**src/rtl/bus_ctrl.sv**
```systemverilog
// ============================================================================
// bus_ctrl
// ----------------------------------------------------------------------------
// Registered system-bus controller between the core's load/store port and
// N_SLAVES memory-mapped peripherals.
//
// A request is decoded into a one-hot slave select using address bits
// [REGION_LSB+IDX_W-1 : REGION_LSB]. The address is mapped only when that
// index is below N_SLAVES and every address bit above the index field is
// zero. A mapped access holds the select for the whole ACCESS phase until
// the selected slave raises its ready bit. The controller then returns the
// registered read data with a one-cycle bReady pulse. An unmapped access
// completes one cycle after acceptance with bErr=1 and bRData=0.
//
// Optional feature (compile-time macro BUS_TIMEOUT_EN):
//   When this macro is defined, a watchdog ends an ACCESS phase after
//   TIMEOUT_CYCLES cycles without ready. The access then completes with
//   bErr=1 and bRData=0. If ready arrives in the same cycle the limit is
//   reached, ready wins. When the macro is undefined, no counter exists and
//   ACCESS waits indefinitely.
//
// Handshake: the master raises bReq while the controller is IDLE. bReq is
// sampled only in IDLE. The master must not raise a new request before it
// sees bReady. bReady is high for exactly one cycle per accepted request,
// and bErr/bRData are valid while bReady is high. A slave completes by
// raising its own sReady bit while its sSel bit is high. Any other sReady
// activity is ignored.
//
// Ports:
//   clk          : clock; all state changes on the rising edge
//   rst          : synchronous, active-high reset
//   bReq         : master request (sampled only in IDLE)
//   bWe          : 1 = write, 0 = read
//   bAddr        : byte address
//   bWData       : write data
//   bRData       : registered read data, valid with bReady
//   bReady       : one-cycle completion pulse
//   bErr         : error flag, valid with bReady
//   sSel         : one-hot slave select, high for the whole ACCESS phase
//   sWe          : write strobe to the selected slave
//   sAddr        : latched full address
//   sWData       : latched write data
//   sRData       : flattened slave read data, slave i at [32i+31:32i]
//   sReady       : per-slave completion
//   dbg_state_o  : current FSM state (0 IDLE, 1 ACCESS, 2 DONE)
// ============================================================================
module bus_ctrl #(
    parameter int N_SLAVES       = 6,
    parameter int REGION_LSB     = 12,
    parameter int IDX_W          = 3,
    parameter int TIMEOUT_CYCLES = 16
) (
    input  logic                  clk,
    input  logic                  rst,
    input  logic                  bReq,
    input  logic                  bWe,
    input  logic [31:0]           bAddr,
    input  logic [31:0]           bWData,
    output logic [31:0]           bRData,
    output logic                  bReady,
    output logic                  bErr,
    output logic [N_SLAVES-1:0]   sSel,
    output logic                  sWe,
    output logic [31:0]           sAddr,
    output logic [31:0]           sWData,
    input  logic [32*N_SLAVES-1:0] sRData,
    input  logic [N_SLAVES-1:0]   sReady,
    output logic [1:0]            dbg_state_o
);

    typedef enum logic [1:0] {
        ST_IDLE   = 2'd0,
        ST_ACCESS = 2'd1,
        ST_DONE   = 2'd2
    } state_t;

    // N_SLAVES can be as large as 2^IDX_W. One extra bit is needed to hold it.
    localparam logic [IDX_W:0] N_SLV = (IDX_W + 1)'(N_SLAVES);
    localparam int             HI_LSB = REGION_LSB + IDX_W;

    state_t                state_q;
    logic [31:0]           b_rdata_q;
    logic                  b_ready_q;
    logic                  b_err_q;
    logic [N_SLAVES-1:0]   s_sel_q;
    logic                  s_we_q;
    logic [31:0]           s_addr_q;
    logic [31:0]           s_wdata_q;

`ifdef BUS_TIMEOUT_EN
    localparam int CNT_W = $clog2(TIMEOUT_CYCLES + 1);
    logic [CNT_W-1:0]      cnt_q;
`endif

    // ------------------------------------------------------------------
    // Request decode and selected-slave return path.
    // These feed only registers, so no input reaches an output
    // combinationally.
    // ------------------------------------------------------------------
    logic [IDX_W-1:0]      req_idx;
    logic                  req_hi_zero;
    logic                  req_mapped;
    logic [N_SLAVES-1:0]   req_onehot;
    logic [31:0]           sel_rdata;
    logic                  sel_ready;

    always_comb begin
        req_idx     = bAddr[HI_LSB-1 -: IDX_W];
        // Shifting out the index and lower bits leaves only the bits that
        // must be zero for a mapped address.
        req_hi_zero = ((bAddr >> HI_LSB) == 32'd0);
        req_mapped  = ({1'b0, req_idx} < N_SLV) && req_hi_zero;

        req_onehot = '0;
        for (int i = 0; i < N_SLAVES; i++) begin
            req_onehot[i] = (req_idx == IDX_W'(i));
        end

        // The select is one-hot, so an AND-OR mux is enough. Ready bits of
        // slaves that are not selected are masked off here.
        sel_rdata = '0;
        for (int i = 0; i < N_SLAVES; i++) begin
            if (s_sel_q[i]) begin
                sel_rdata = sel_rdata | sRData[32*i +: 32];
            end
        end
        sel_ready = |(sReady & s_sel_q);
    end

    // ------------------------------------------------------------------
    // Controller FSM with registered outputs
    // ------------------------------------------------------------------
    always_ff @(posedge clk) begin
        if (rst) begin
            state_q   <= ST_IDLE;
            b_rdata_q <= '0;
            b_ready_q <= 1'b0;
            b_err_q   <= 1'b0;
            s_sel_q   <= '0;
            s_we_q    <= 1'b0;
            s_addr_q  <= '0;
            s_wdata_q <= '0;
`ifdef BUS_TIMEOUT_EN
            cnt_q     <= '0;
`endif
        end else begin
            case (state_q)
                ST_IDLE: begin
                    b_ready_q <= 1'b0;
                    if (bReq) begin
                        s_addr_q  <= bAddr;
                        s_wdata_q <= bWData;
                        if (req_mapped) begin
                            s_sel_q <= req_onehot;
                            s_we_q  <= bWe;
                            state_q <= ST_ACCESS;
`ifdef BUS_TIMEOUT_EN
                            cnt_q   <= '0;
`endif
                        end else begin
                            // Unmapped: no slave sees the access. Complete
                            // immediately with an error.
                            b_err_q   <= 1'b1;
                            b_rdata_q <= '0;
                            b_ready_q <= 1'b1;
                            state_q   <= ST_DONE;
                        end
                    end
                end

                ST_ACCESS: begin
                    if (sel_ready) begin
                        // Data is captured for writes as well.
                        b_rdata_q <= sel_rdata;
                        b_err_q   <= 1'b0;
                        b_ready_q <= 1'b1;
                        s_sel_q   <= '0;
                        s_we_q    <= 1'b0;
                        state_q   <= ST_DONE;
                    end
`ifdef BUS_TIMEOUT_EN
                    // The count before this cycle is (cycles waited - 1).
                    // Hitting the limit here means this is the last allowed
                    // ACCESS cycle, and ready has already lost the race.
                    else if (cnt_q == CNT_W'(TIMEOUT_CYCLES - 1)) begin
                        cnt_q     <= cnt_q + CNT_W'(1);
                        b_rdata_q <= '0;
                        b_err_q   <= 1'b1;
                        b_ready_q <= 1'b1;
                        s_sel_q   <= '0;
                        s_we_q    <= 1'b0;
                        state_q   <= ST_DONE;
                    end else begin
                        cnt_q <= cnt_q + CNT_W'(1);
                    end
`endif
                end

                ST_DONE: begin
                    // bReady lasts exactly one cycle. bErr is cleared with it
                    // so that it is only ever seen together with bReady.
                    // bRData keeps its value.
                    b_ready_q <= 1'b0;
                    b_err_q   <= 1'b0;
                    state_q   <= ST_IDLE;
                end

                default: begin
                    state_q <= ST_IDLE;
                end
            endcase
        end
    end

    assign bRData      = b_rdata_q;
    assign bReady      = b_ready_q;
    assign bErr        = b_err_q;
    assign sSel        = s_sel_q;
    assign sWe         = s_we_q;
    assign sAddr       = s_addr_q;
    assign sWData      = s_wdata_q;
    assign dbg_state_o = state_q;

endmodule

```
**config.mk**
```make
export PLATFORM = ihp-sg13g2
export DESIGN_NAME = bus_ctrl
export DESIGN_NICKNAME = d
export VERILOG_FILES = /design/src/rtl/bus_ctrl.sv
export SDC_FILE = /design/constraint.sdc
export NUM_CORES = 1
export LEC_CHECK = 0
export BUFFER_PORTS_ARGS = -buffer_cell sg13g2_buf_2
export CORE_ASPECT_RATIO = 2
export CORE_MARGIN = 24
export CORE_UTILIZATION = 30
export DETAILED_ROUTE_END_ITERATION = 8
export GPL_TIMING_DRIVEN = 1
export PLACE_DENSITY = 0.7
export SYNTH_ARGS = -nofsm -noshare
export SYNTH_HDL_FRONTEND = slang
export SYNTH_SLANG_ARGS = --single-unit
```
**constraint.sdc**
```tcl
create_clock -name clk -period 2.3 [get_ports clk]
set_input_delay 0.23 -clock clk [delete_from_list [all_inputs] [get_ports clk]]
set_output_delay 0.23 -clock clk [all_outputs]
set_load 0.01 [all_outputs]
```
* Word level (Yosys, flattened, before mapping) *
Index checks and enable logic that the tools add are counted.

cells by class
  equality and inequality tests = 11
  mux-type cells = 29
  reduce and logical (&&, ||, !) cells = 13
  bitwise logic cells = 6
  magnitude comparators = 1

operator list
  operator            count
  $mux 32             9
  $or 32x32->32       5
  $pmux 32 s2         1
  $logic_not 32->1    1
  $mux 6              3
  $pmux 6 s2          1
  $reduce_and 4->1    3
  $mux 1              8
  $ne 2x2->1 const B  4
  $and 6x6->6         1
  $eq 3x2->1 const B  2
  $eq 3x3->1 const B  2
  $mux 2              3
  $pmux 1 s3          2
  $reduce_and 2->1    3
  $reduce_or 6->1     1
  $pmux 2 s2          1
  $eq 3x1->1 const B  1
  $logic_not 3->1     1
  $lt 3x3->1 const B  1
  $reduce_bool 3->1   1
  $eq 2x1->1 const B  1
  $eq 2x2->1 const B  1
  $logic_not 2->1     1
  other kinds (3)     3

storage, ports and cells
  output and inout port bits = 107
  flip-flop bits (word level) = 107
  bits of input ports = 266

* Longest topological paths before layout *
Gate-level depths: netlist of the first run.

  word-level depth = 13
  gate-level depth with buffers = 7

* Worst setup path after synthesis of the first run *
No wires, ideal clock.

  kind = input to register
  start point = input port bAddr[17]
  end point = register s_sel_q[0] (netlist: sSel[0])
  stages on the path = 5
  buffers on the path = 0
  arrival time = 0.998 ns
  path slack = 1.176 ns
  required time = 2.174 ns
  library setup time = 0.126 ns
  cells stage by stage = nor4_2 nand3_1 nor4_2 nand4_1 o21ai_1

between the ends
  longest elaborated chain between the ends = 4

ends and longest elaborated chain
  what                               RTL line  text
  start, declared                    57        input logic [31:0] bAddr,
  $logic_not 32->1                   111       req_hi_zero = ((bAddr >> HI_LSB) == 32'd0);
  $logic_and 1x1->1                  112       req_mapped = ({1'b0, req_idx} < N_SLV) && req_hi_zero;
  $ne 2x2->1 (no source line)        -
  $reduce_and 4->1 (no source line)  -
  end signal, assigned               154       s_sel_q <= req_onehot;
  end, declared                      85        logic [N_SLAVES-1:0] s_sel_q;

Every way passes these cells.
A chain may end at the register's enable or synchronous reset.

* Worst setup path after layout of the first run *
  start point = register s_sel_q[0] (netlist: sSel[0])
  end point = register b_rdata_q[17] (netlist: bRData[17])

between the ends
  longest elaborated chain between the ends = 13

ends and longest elaborated chain
  what                  RTL line  text
  $mux 32               123       if (s_sel_q[i]) begin
  $or 32x32->32         124       sel_rdata = sel_rdata | sRData[32*i +: 32];
  $mux 32               123
  $or 32x32->32         124
  $mux 32               123
  $or 32x32->32         124
  $mux 32               123
  $or 32x32->32         124
  $mux 32               123
  $or 32x32->32         124
  $mux 32               123
  $mux 32               172       if (sel_ready) begin
  $pmux 32 s2           147       case (state_q)
  end signal, assigned  174       b_rdata_q <= sel_rdata;
  end, declared         82        logic [31:0] b_rdata_q;

Several ways; a longest one is shown, not always the timed one. The select of a mux whose other input is x is not followed.

==> out/metrics.yaml, run 1 <==
wl_metal2_microns: 17100
period_needed_ns: 1.42
final_cells: 1134
pin_count: 373
drv_fanout: 1
critPathBufInv: 1
clockBufferDepth: 2
p_leak_nw: 1180
hp-start: "bWData[8]"
synth_warnings: 1
antenna_found_initial: 0
cp-end-kind: "flop"
final-seq-area_sq_mm: 0.00524
cts_setup_buffers: 0
drtAntennaViolNets: 0
row_count: 67
dieArea_sq_mm: 0.0544
cts_buffers: 17
via_per_inst: 5.42
cts_root_buffer: "buf_8"
cp_cell_sequence: "a22oi_1 > and3_2 > nor4_2 > buf_1 > and2_1 > a21o_1"
cp.arrival_ns: 1.60
tightestPinTransition_ns: 0.454
n_tap_cell: 0
drv_cap: 0
r2r_start: "sSel[0]"
syn-cell-area_sq_mm: 0.0100
crit_path_max_incr_delay_ns: 0.36
syn_to_final_growth_pct: 49.0
fmax_mhz: 705
critPathKind: "flop to flop"
clock_skew_ns: 0.00374
multi_input_area_sq_mm: 0.00419
cts_resized: 0
tritoncts: "built"
overflow: 0
clk_latency_ns: 0.30
yosysSeqAreaShare_pct: 52.2
finalHoldViolCount: 0
yosysTopAreaCell: "dfrbpq_1"
whs_ns: 0.0989
setup_viol: 0
grt_pass1_vias: 6175
route.metal4.wl_microns: 728
ys_ff_latch: 107
startpoint: "sSel[0]"
netlist_top_cells_area: "dfrbpq_1 (52%), a22oi_1 (11%), nand2_1 (9.3%)"
fin_crit_sh_pct: 61.7
wirelength_microns: 34600
final_max_slew_viol_count: 0
metal3_usage_pct: 13.4
gp_congestion: 0.665
hp-class: "input port to flop"
grt_usage_pct: 8.18
netlist.area_leader.share_pct: 52.2
synthFlopType: "dfrbpq_1"
grt_pass1_wl_microns: 48000
syn-mean-instance-area_sq_um: 16.3
final_nets: 1397
wl_per_cell_microns: 30.5
clk_pin_slew_ns: 0.03
worst_path_max_delay_cell: "nor4_2"
syn_inst: 617
start_util_pct: 30.7
start_kind: "flop"
grt_use_metal4_pct: 0.140
fin_setup_tns_ns: 0
drtIter0Drc: 343
relSlewSlack_pct: 81.9
numPlacedInstances: 1112
rsz0062_at_grt: "no"
cts-hold-fix-buffers: 0
wl_metal3_microns: 16800
io_buffers: 372
critPathMaxFanout: 8
violations: "max-fanout violations"
drc: 0
powerDensity_mw_per_mm2: 306
vdd_drop_max_mv: 6.10
fill_cells: 2059
vias: 6150
die_x_microns: 177
firstDrtPassIters: 4
path_delay_family: "simple AND/OR/NAND/NOR gates"
htree_levels: 4
synth_cell_type_count: 35
outcome: "finished, violations left"
grt_max_degree: 17
metal2_usage_pct: 19.8
cts_sinks: 107
required_ns: 2.49
grt.busiest_layer: "Metal2"
fp.dieH_microns: 307
antennaDiodeCount: 0
core_sq_mm: 0.0327
drive_gt1_share_pct: 35.6
hpwl_microns: 30200
## cell usage after synthesis, types with 2 or more instances
master / number
a21o_1: 32
buf_8: 4
inv_1: 12
nand4_1: 5
nor4_2: 5
o21ai_1: 10
and2_1: 32
a21oi_1: 66
nor3_1: 3
dfrbpq_1: 107
a22oi_1: 100
nand3_1: 36
and4_1: 2
and3_1: 2
nand2_1: 129
buf_2: 11
buf_1: 37
buf_4: 2
nor2_1: 6
## cells by family (layout without fill, tap and decap cells)
| family | after synthesis | after routing | share of synthesized area [%] |
|---|---|---|---|
| buf+inv | 68 | 479 | 6.07 |
| compound gates | 210 | 210 | 22.0 |
| other cells | 1 | 107 | 0.0723 |
| flops | 107 | 107 | 52.2 |
| simple gates | 231 | 231 | 19.6 |
## final timing paths
| path | endpoint | slack (ns) | cells after the start |
|---|---|---|---|
| hold / removal | sWData[8] | 0.1 | 3 |
| setup reg to reg | bRData[17] | 0.88 | 6 |
| hold reg to reg | sWData[10] | 0.29 | 2 |
| setup / recovery | bRData[17] | 0.88 | 6 |
## cell type report
cell class | count | share of cell area, %
multi-input combinational | 441 | 28.0
timing repair buffer | 444 | 26.1
clock inverter | 5 | 0.182
clock buffer | 17 | 5.01
sequential | 107 | 35.0
inverter | 13 | 0.485
tie | 107 | 5.19
## sequential cells by signal, indices dropped and copies added (netlist names)
| name | flops |
|---|---|
| sSel | 6 |
| bRData | 32 |
| dbg_state_o | 2 |
| sAddr | 32 |
| sWData | 32 |
| bErr | 1 |
| sWe | 1 |
| bReady | 1 |
## where the power goes
| part | switching (W) | internal [W] | total [W] |
|---|---|---|---|
| registers | 0.0000204 | 0.00260 | 0.00262 |
| clock network | 0.000548 | 0.00105 | 0.00160 |
| logic | 0.000183 | 0.000184 | 0.000367 |
## worst reg2reg max path, stage by stage, from the launching register on
cell	delay [ns]
dfrbpq_1	0.26
a22oi_1	0.13
and3_2	0.14
nor4_2	0.36
buf_1	0.24
and2_1	0.12
a21o_1	0.07
## per-stage QoR
stage / setup WS, ns / area (sq um) / total power [W] / utilization, %
after floorplan: 1.18 / 10800 / 0.00276 / -
after global placement: 0.824 / 14200 / 0.00300 / 43.4
after detailed placement: 0.776 / 14200 / 0.00301 / 43.4
after CTS: 0.851 / 15000 / 0.00462 / 45.8
after global routing: 0.727 / 15000 / 0.00473 / 45.8
final: 0.881 / 15000 / 0.00458 / 45.8
## placed cells by master (no fill, tap or decap)
cell type | netlist | final
or4_1 | 1 | 1
a21oi_2 | 1 | 1
nor2b_2 | 1 | 1
nand2_2 | 1 | 1
a21oi_1 | 66 | 66
inv_1 | 12 | 17
a221oi_1 | 1 | 1
nor2_1 | 6 | 6
buf_8 | 4 | 1
nand4_1 | 5 | 5
nor3_1 | 3 | 3
nand2b_2 | 1 | 1
and3_1 | 2 | 2
and2_1 | 32 | 32
buf_1 | 37 | 70
dfrbpq_1 | 107 | 107
nor2b_1 | 1 | 1
buf_16 | 1 | 16
tiehi | 1 | 107
buf_4 | 2 | 2
and4_1 | 2 | 2
a22oi_1 | 100 | 100
and3_2 | 1 | 1
inv_2 | 1 | 1
or3_1 | 1 | 1
nor2_2 | 1 | 1
nand3_1 | 36 | 36
a21o_1 | 32 | 32
nand2b_1 | 1 | 1
and2_2 | 1 | 1
buf_2 | 11 | 372
nor4_2 | 5 | 5
nand3b_1 | 1 | 1
nand2_1 | 129 | 129
o21ai_1 | 10 | 10
## layer usage
layer	vias to the layer above	part of all wire [%]
Metal1	3206	-
Metal2	2819	49
Metal3	125	49
Metal4	0	2.1
Metal5	-	0
(Power assumes the default switching activity.)
==> inputs of run 2 (changes only) <==
--- a/config.mk
+++ b/config.mk
@@ -11,7 +11,7 @@
 export CORE_UTILIZATION = 30
 export DETAILED_ROUTE_END_ITERATION = 8
 export GPL_TIMING_DRIVEN = 1
-export PLACE_DENSITY = 0.7
+export PLACE_DENSITY = 0.72
 export SYNTH_ARGS = -nofsm -noshare
 export SYNTH_HDL_FRONTEND = slang
 export SYNTH_SLANG_ARGS = --single-unit
==> constraint.sdc (replaced) <==
create_clock -name clk -period 1.2 [get_ports clk]
set_input_delay 0.12 -clock clk [delete_from_list [all_inputs] [get_ports clk]]
set_output_delay 0.12 -clock clk [all_outputs]
set_load 0.01 [all_outputs]
==> run 2 against run 1 <==
Effect of this change:
- the run still ends with max-fanout violations unresolved
- total power up 96%
- clock skew down 0.00085 ns
- critical path depth up 4
- routed wire length up 5.7%
- via count up 8.3%
- combinational power up 140%
- core utilization up 4.7 points
- first-iteration DRC count up 14%
- cell count up 9.1%
- highest routed layer unchanged
==> out/metrics.yaml, run 2 (synthesis results as in run 1) <==
outcome: "finished, violations left"
violations: "max-fanout violations"
relSlewSlack_pct: 90.6
grt_max_degree: 17
finalHoldViolCount: 0
clockBufferDepth: 2
cp.arrival_ns: 1.32
htree_levels: 4
powerDensity_mw_per_mm2: 544
fin_crit_sh_pct: 94.8
final_nets: 1500
rr_worst_depth: 10
start_util_pct: 30.7
gp_congestion: 0.672
grt_usage_pct: 8.76
critPathMaxFanout: 4
clock_skew_ns: 0.00289
tightestPinTransition_ns: 0.236
clk_pin_slew_ns: 0.03
ff2ff_setup_slack_ns: 0.06
layout_common_cells: "buf_2 (388), nand2_1 (129), tiehi (107), dfrbpq_1 (102), a22oi_1 (100)"
p_leak_nw: 1130
antenna_found_initial: 0
final_cells: 1237
fill_cells: 1911
drv_fanout: 1
final_max_slew_viol_count: 0
io_buffers: 372
vdd_drop_max_mv: 17.1
cts_buffers: 17
holdPathStages: 3
drv_cap: 0
drtIter0Drc: 391
pin_count: 373
grt_pass1_vias: 6697
r2r_start: "sSel[2]"
final_common_cell: "buf_2"
syn_to_final_growth_pct: 64.3
hp-class: "input port to flop"
r2r-end: "dbg_state_o[1]"
row_count: 67
core_sq_mm: 0.0327
drtAntennaViolNets: 0
n_tap_cell: 0
hpwl_microns: 30500
wirelength_microns: 36600
grt_pass1_wl_microns: 51800
fp.dieH_microns: 307
cp-end-kind: "flop"
drc: 0
numPlacedInstances: 1141
fin_util_pct: 50.5
vias: 6658
firstDrtPassIters: 4
antennaDiodeCount: 0
die_x_microns: 177
clk_latency_ns: 0.30
worstHoldEndpoint: "sAddr[30]"
overflow: 0
via_per_inst: 5.38
setup_viol: 0
cts_sinks: 107
hp-start: "bAddr[30]"
critPathKind: "flop to flop"
dieArea_sq_mm: 0.0544
start_kind: "flop"
cts_root_buffer: "buf_8"
fmax_mhz: 879
tritoncts: "built"
wl_per_cell_microns: 29.6
drive_gt1_share_pct: 35.6
period_needed_ns: 1.14
required_ns: 1.39
-- run 2: changes by cell type in the layout (fill, tap and decap cells not counted), moves of 4 or more --
cell and delta:
buf_8 +8, buf_1 +14, dfrbpq_1 -5, dlygate4sd3_1 +60, buf_2 +16, dfrbpq_2 +5, buf_4 +4
-- run 2: worst max-delay path by stage --
stage                         start        endpoint  slack (ns)  cells past startpoint
final                       sSel[2]  dbg_state_o[1]        0.06                     10
after global routing        sSel[2]  dbg_state_o[1]       -0.02                     10
after CTS                   sSel[2]       bRData[1]       0.004                      8
after detailed placement  bAddr[17]      bRData[12]       -0.19                      9
after global placement    bAddr[29]         sSel[4]       -0.05                      9
after floorplan             sSel[0]       bRData[0]        0.12                      7
-- run 2: timing repair --
| action | CTS | global route |
|---|---|---|
| hold buffers | 59 | 1 |
| resized for setup | 4 | 17 |
| endpoints found under the hold margin | 59 | 1 |
| endpoints found under the setup margin | 8 | 35 |
| setup buffers | 1 | 13 |
| pin swaps | 2 | 5 |
-- run 2: worst max-delay path: stages, from the launching register on --
cell and delay (ns):
dfrbpq_2 0.20, a22oi_1 0.11, and4_1 0.20, nor2_2 0.05, buf_1 0.07, buf_1 0.06, buf_1 0.06, buf_1 0.07
buf_1 0.06, buf_1 0.06, and3_1 0.08
-- run 2: power breakdown --
part	total, W	internal, W	switching, W
Clock	0.00307	0.00201	0.00106
Combinational	0.000890	0.000505	0.000384
Sequential	0.00502	0.00497	0.0000404
Total	0.00897	0.00749	0.00148
-- run 2: cell type report --
class                           count  area [sq um]  area share, %
Inverter                           13          72.6          0.440
Multi-Input combinational cell    441          4190           25.4
Sequential cell                   107          5250           31.8
Timing Repair Buffer              547          5430           32.9
Tie cell                          107           777           4.71
Clock inverter                      5          27.2          0.165
Clock buffer                       17           749           4.54
-- run 2: metrics by stage --
step	setup slack, ns	TNS (ns)	total power [W]	hold slack (ns)	cell area, sq um
2_1_floorplan	0.116	0	0.00529	0.216	10800
3_3_place_gp	-0.0522	-0.845	0.00579	0.285	14600
3_5_place_dp	-0.195	-1.88	0.00580	0.290	14600
4_1_cts	0.00403	0	0.00903	0.00331	16300
5_1_grt	-0.0163	-0.0525	0.00926	0.000854	16500
6_report	0.0619	0	0.00897	0.0143	16500
-- run 2: per-layer routing --
| metal | vias to the layer above | GRT usage (%) | wire, microns |
|---|---|---|---|
| Metal5 | - | 0 | 0 |
| Metal4 | 0 | 0.362 | 1510 |
| Metal3 | 226 | 14.5 | 17500 |
| Metal2 | 3006 | 20.8 | 17500 |
| Metal1 | 3426 | - | - |
==> inputs of run 3 (changes only) <==
--- a/config.mk
+++ b/config.mk
@@ -9,8 +9,10 @@
 export CORE_ASPECT_RATIO = 2
 export CORE_MARGIN = 24
 export CORE_UTILIZATION = 30
+export CTS_BUF_LIST = sg13g2_buf_8 sg13g2_buf_16
 export DETAILED_ROUTE_END_ITERATION = 8
 export GPL_TIMING_DRIVEN = 1
+export HOLD_SLACK_MARGIN = 0.05
 export PLACE_DENSITY = 0.72
 export SYNTH_ARGS = -nofsm -noshare
 export SYNTH_HDL_FRONTEND = slang
==> run 3 against run 2 <==
Effect of this change:
- clock skew barely moved
- non-clock buffer count rose by 6
- critical endpoint is now sWData[18]
- highest routed layer unchanged
- the flow still finishes with violations (max-fanout violations)
- first-iteration DRC count fell by 6.6%
==> out/metrics.yaml, run 3 (synthesis results as in run 1) <==
critPathKind: "input port to flop"
violations: "max-fanout violations"
r2r_start: "sSel[4]"
required_ns: 1.37
tritoncts: "built"
drv_cap: 0
cp_cell_sequence: "dlygate4sd3_1 > buf_2 > nor2b_2 > nand2b_2 > buf_2 > buf_4 > buf_4 > nand2_1 > a21oi_1"
grt_pass1_vias: 6757
period_needed_ns: 1.17
drtIter0Drc: 365
antenna_found_initial: 0
critPathMaxFanout: 8
start_kind: "input port"
cell_internal_pwr_w: 0.00750
die_x_microns: 177
firstDrtPassIters: 4
row_count: 67
fp.dieH_microns: 307
clk_latency_ns: 0.30
p_leak_nw: 1130
switching_share_pct: 16.5
pin_count: 373
htree_levels: 4
wl_metal3_microns: 17600
final_common_cell: "buf_2"
hpwl_microns: 30500
tightestPinTransition_ns: 0.232
design_area_sq_mm: 0.0166
relSlewSlack_pct: 90.7
vdd_drop_max_mv: 20.6
final-seq-area_sq_mm: 0.00525
grt_usage_pct: 8.75
cp.arrival_ns: 1.33
fin_crit_sh_pct: 97.3
worst_path_max_delay_cell: "dlygate4sd3_1"
n_tap_cell: 0
power_frac_comb_pct: 10.1
start_util_pct: 30.7
clockBufferDepth: 2
cp-end-kind: "flop"
core_sq_mm: 0.0327
pre_cts_slack_ns: -0.195
cts_root_buffer: "buf_8"
wirelength_microns: 36700
fin_setup_tns_ns: 0
pwr-share-clk_pct: 34.1
cts_buffers: 17
rsz0062_at_grt: "yes"
syn_to_final_growth_pct: 65.3
io_buffers: 372
cts_sinks: 107
startpoint: "bReq"
layout_common_cells: "buf_2 (385), nand2_1 (129), tiehi (107), dfrbpq_1 (102), a22oi_1 (100)"
antennaDiodeCount: 0
clk_pin_slew_ns: 0.03
wl_per_cell_microns: 29.5
fill_cells: 1901
drive_gt1_share_pct: 35.3
p_switching_w: 0.00149
grt_pass1_wl_microns: 51800
hp-class: "input port to flop"
postPlaceCellArea_sq_mm: 0.0146
final_cells: 1243
grt_max_degree: 17
dieArea_sq_mm: 0.0544
final_max_slew_viol_count: 0
via_per_inst: 5.39
gp_congestion: 0.672
timing.final.ws_setup_ns: 0.0324
powerDensity_mw_per_mm2: 541
critPathBufInv: 5
crit_path_max_incr_delay_ns: 0.39
multi_input_area_sq_mm: 0.00419
numPlacedInstances: 1141
finalHoldViolCount: 0
wl_metal2_microns: 17400
setup_viol: 0
overflow: 0
seq_power_share_pct: 55.8
drv_fanout: 1
route.metal4.wl_microns: 1590
clock_skew_ns: 0.00280
fmax_mhz: 856
drtAntennaViolNets: 0
outcome: "finished, violations left"
drc: 0
vias: 6695
hp-start: "bAddr[13]"
path_delay_family: "buffers and inverters"
final_nets: 1506
## run 3: cell count changes in the layout (fill, tap and decap cells not counted)
cell	change
buf_4	+1
dlygate4sd3_1	+3
inv_2	+1
buf_1	+4
inv_1	-1
dlygate4sd2_1	+1
buf_8	-1
buf_16	+1
buf_2	-3
## run 3: per-layer routing
metal	global-route usage (%)	up-vias	share of wire, %
Metal5	0	-	0
Metal4	0.427	0	4.3
Metal2	20.7	3057	48
Metal1	-	3437	-
Metal3	14.5	201	48
## run 3: worst register-to-register path, stage delays in order, from the launching register on
cell	delay [ns]
dfrbpq_2	0.20
a22oi_1	0.10
buf_1	0.09
and3_2	0.10
nor4_2	0.12
buf_8	0.12
buf_2	0.11
and2_1	0.10
a21o_1	0.07
## run 3: power by group through the flow
stage / Sequential, W / Combinational [W] / Clock, W
2_1_floorplan: 0.00508 / 0.000212 / 0
3_3_place_gp: 0.00505 / 0.000734 / 0
6_report: 0.00502 / 0.000906 / 0.00307
5_1_grt: 0.00502 / 0.000987 / 0.00327
4_1_cts: 0.00501 / 0.000874 / 0.00316
3_5_place_dp: 0.00506 / 0.000744 / 0
## run 3: timing repair
action	4_1_cts	5_1_grt
resized for setup	4	20
setup endpoints to repair	8	43
hold buffers	64	0
pin swaps	2	11
setup buffers	1	16
endpoints found under the hold margin	67	0
## run 3: path summary, 6_finish.rpt
kind / to / slack [ns] / cells after the start
worst max-delay path: sWData[18] / 0.03 / 9
worst min-delay path: sAddr[13] / 0.10 / 4
worst max register to register: bRData[20] / 0.07 / 8
worst min register to register: sAddr[10] / 0.30 / 2
## run 3: cell type report
cell class | instances | share of cell area [%]
repair buffers | 553 | 33.3
flip-flops and latches | 107 | 31.6
multi-input cells | 441 | 25.3
tie cells | 107 | 4.68
clock buffers | 17 | 4.51
inverters | 13 | 0.448
clock inverters | 5 | 0.164
## run 3: per-stage QoR
stage | hold slack, ns | total power [W] | util (%)
after global routing | 0.0966 | 0.00928 | 50.8
after detailed placement | 0.290 | 0.00580 | 44.5
after global placement | 0.285 | 0.00579 | 44.5
after floorplan | 0.216 | 0.00529 | -
after CTS | 0.0891 | 0.00904 | 50.2
final | 0.101 | 0.00899 | 50.8
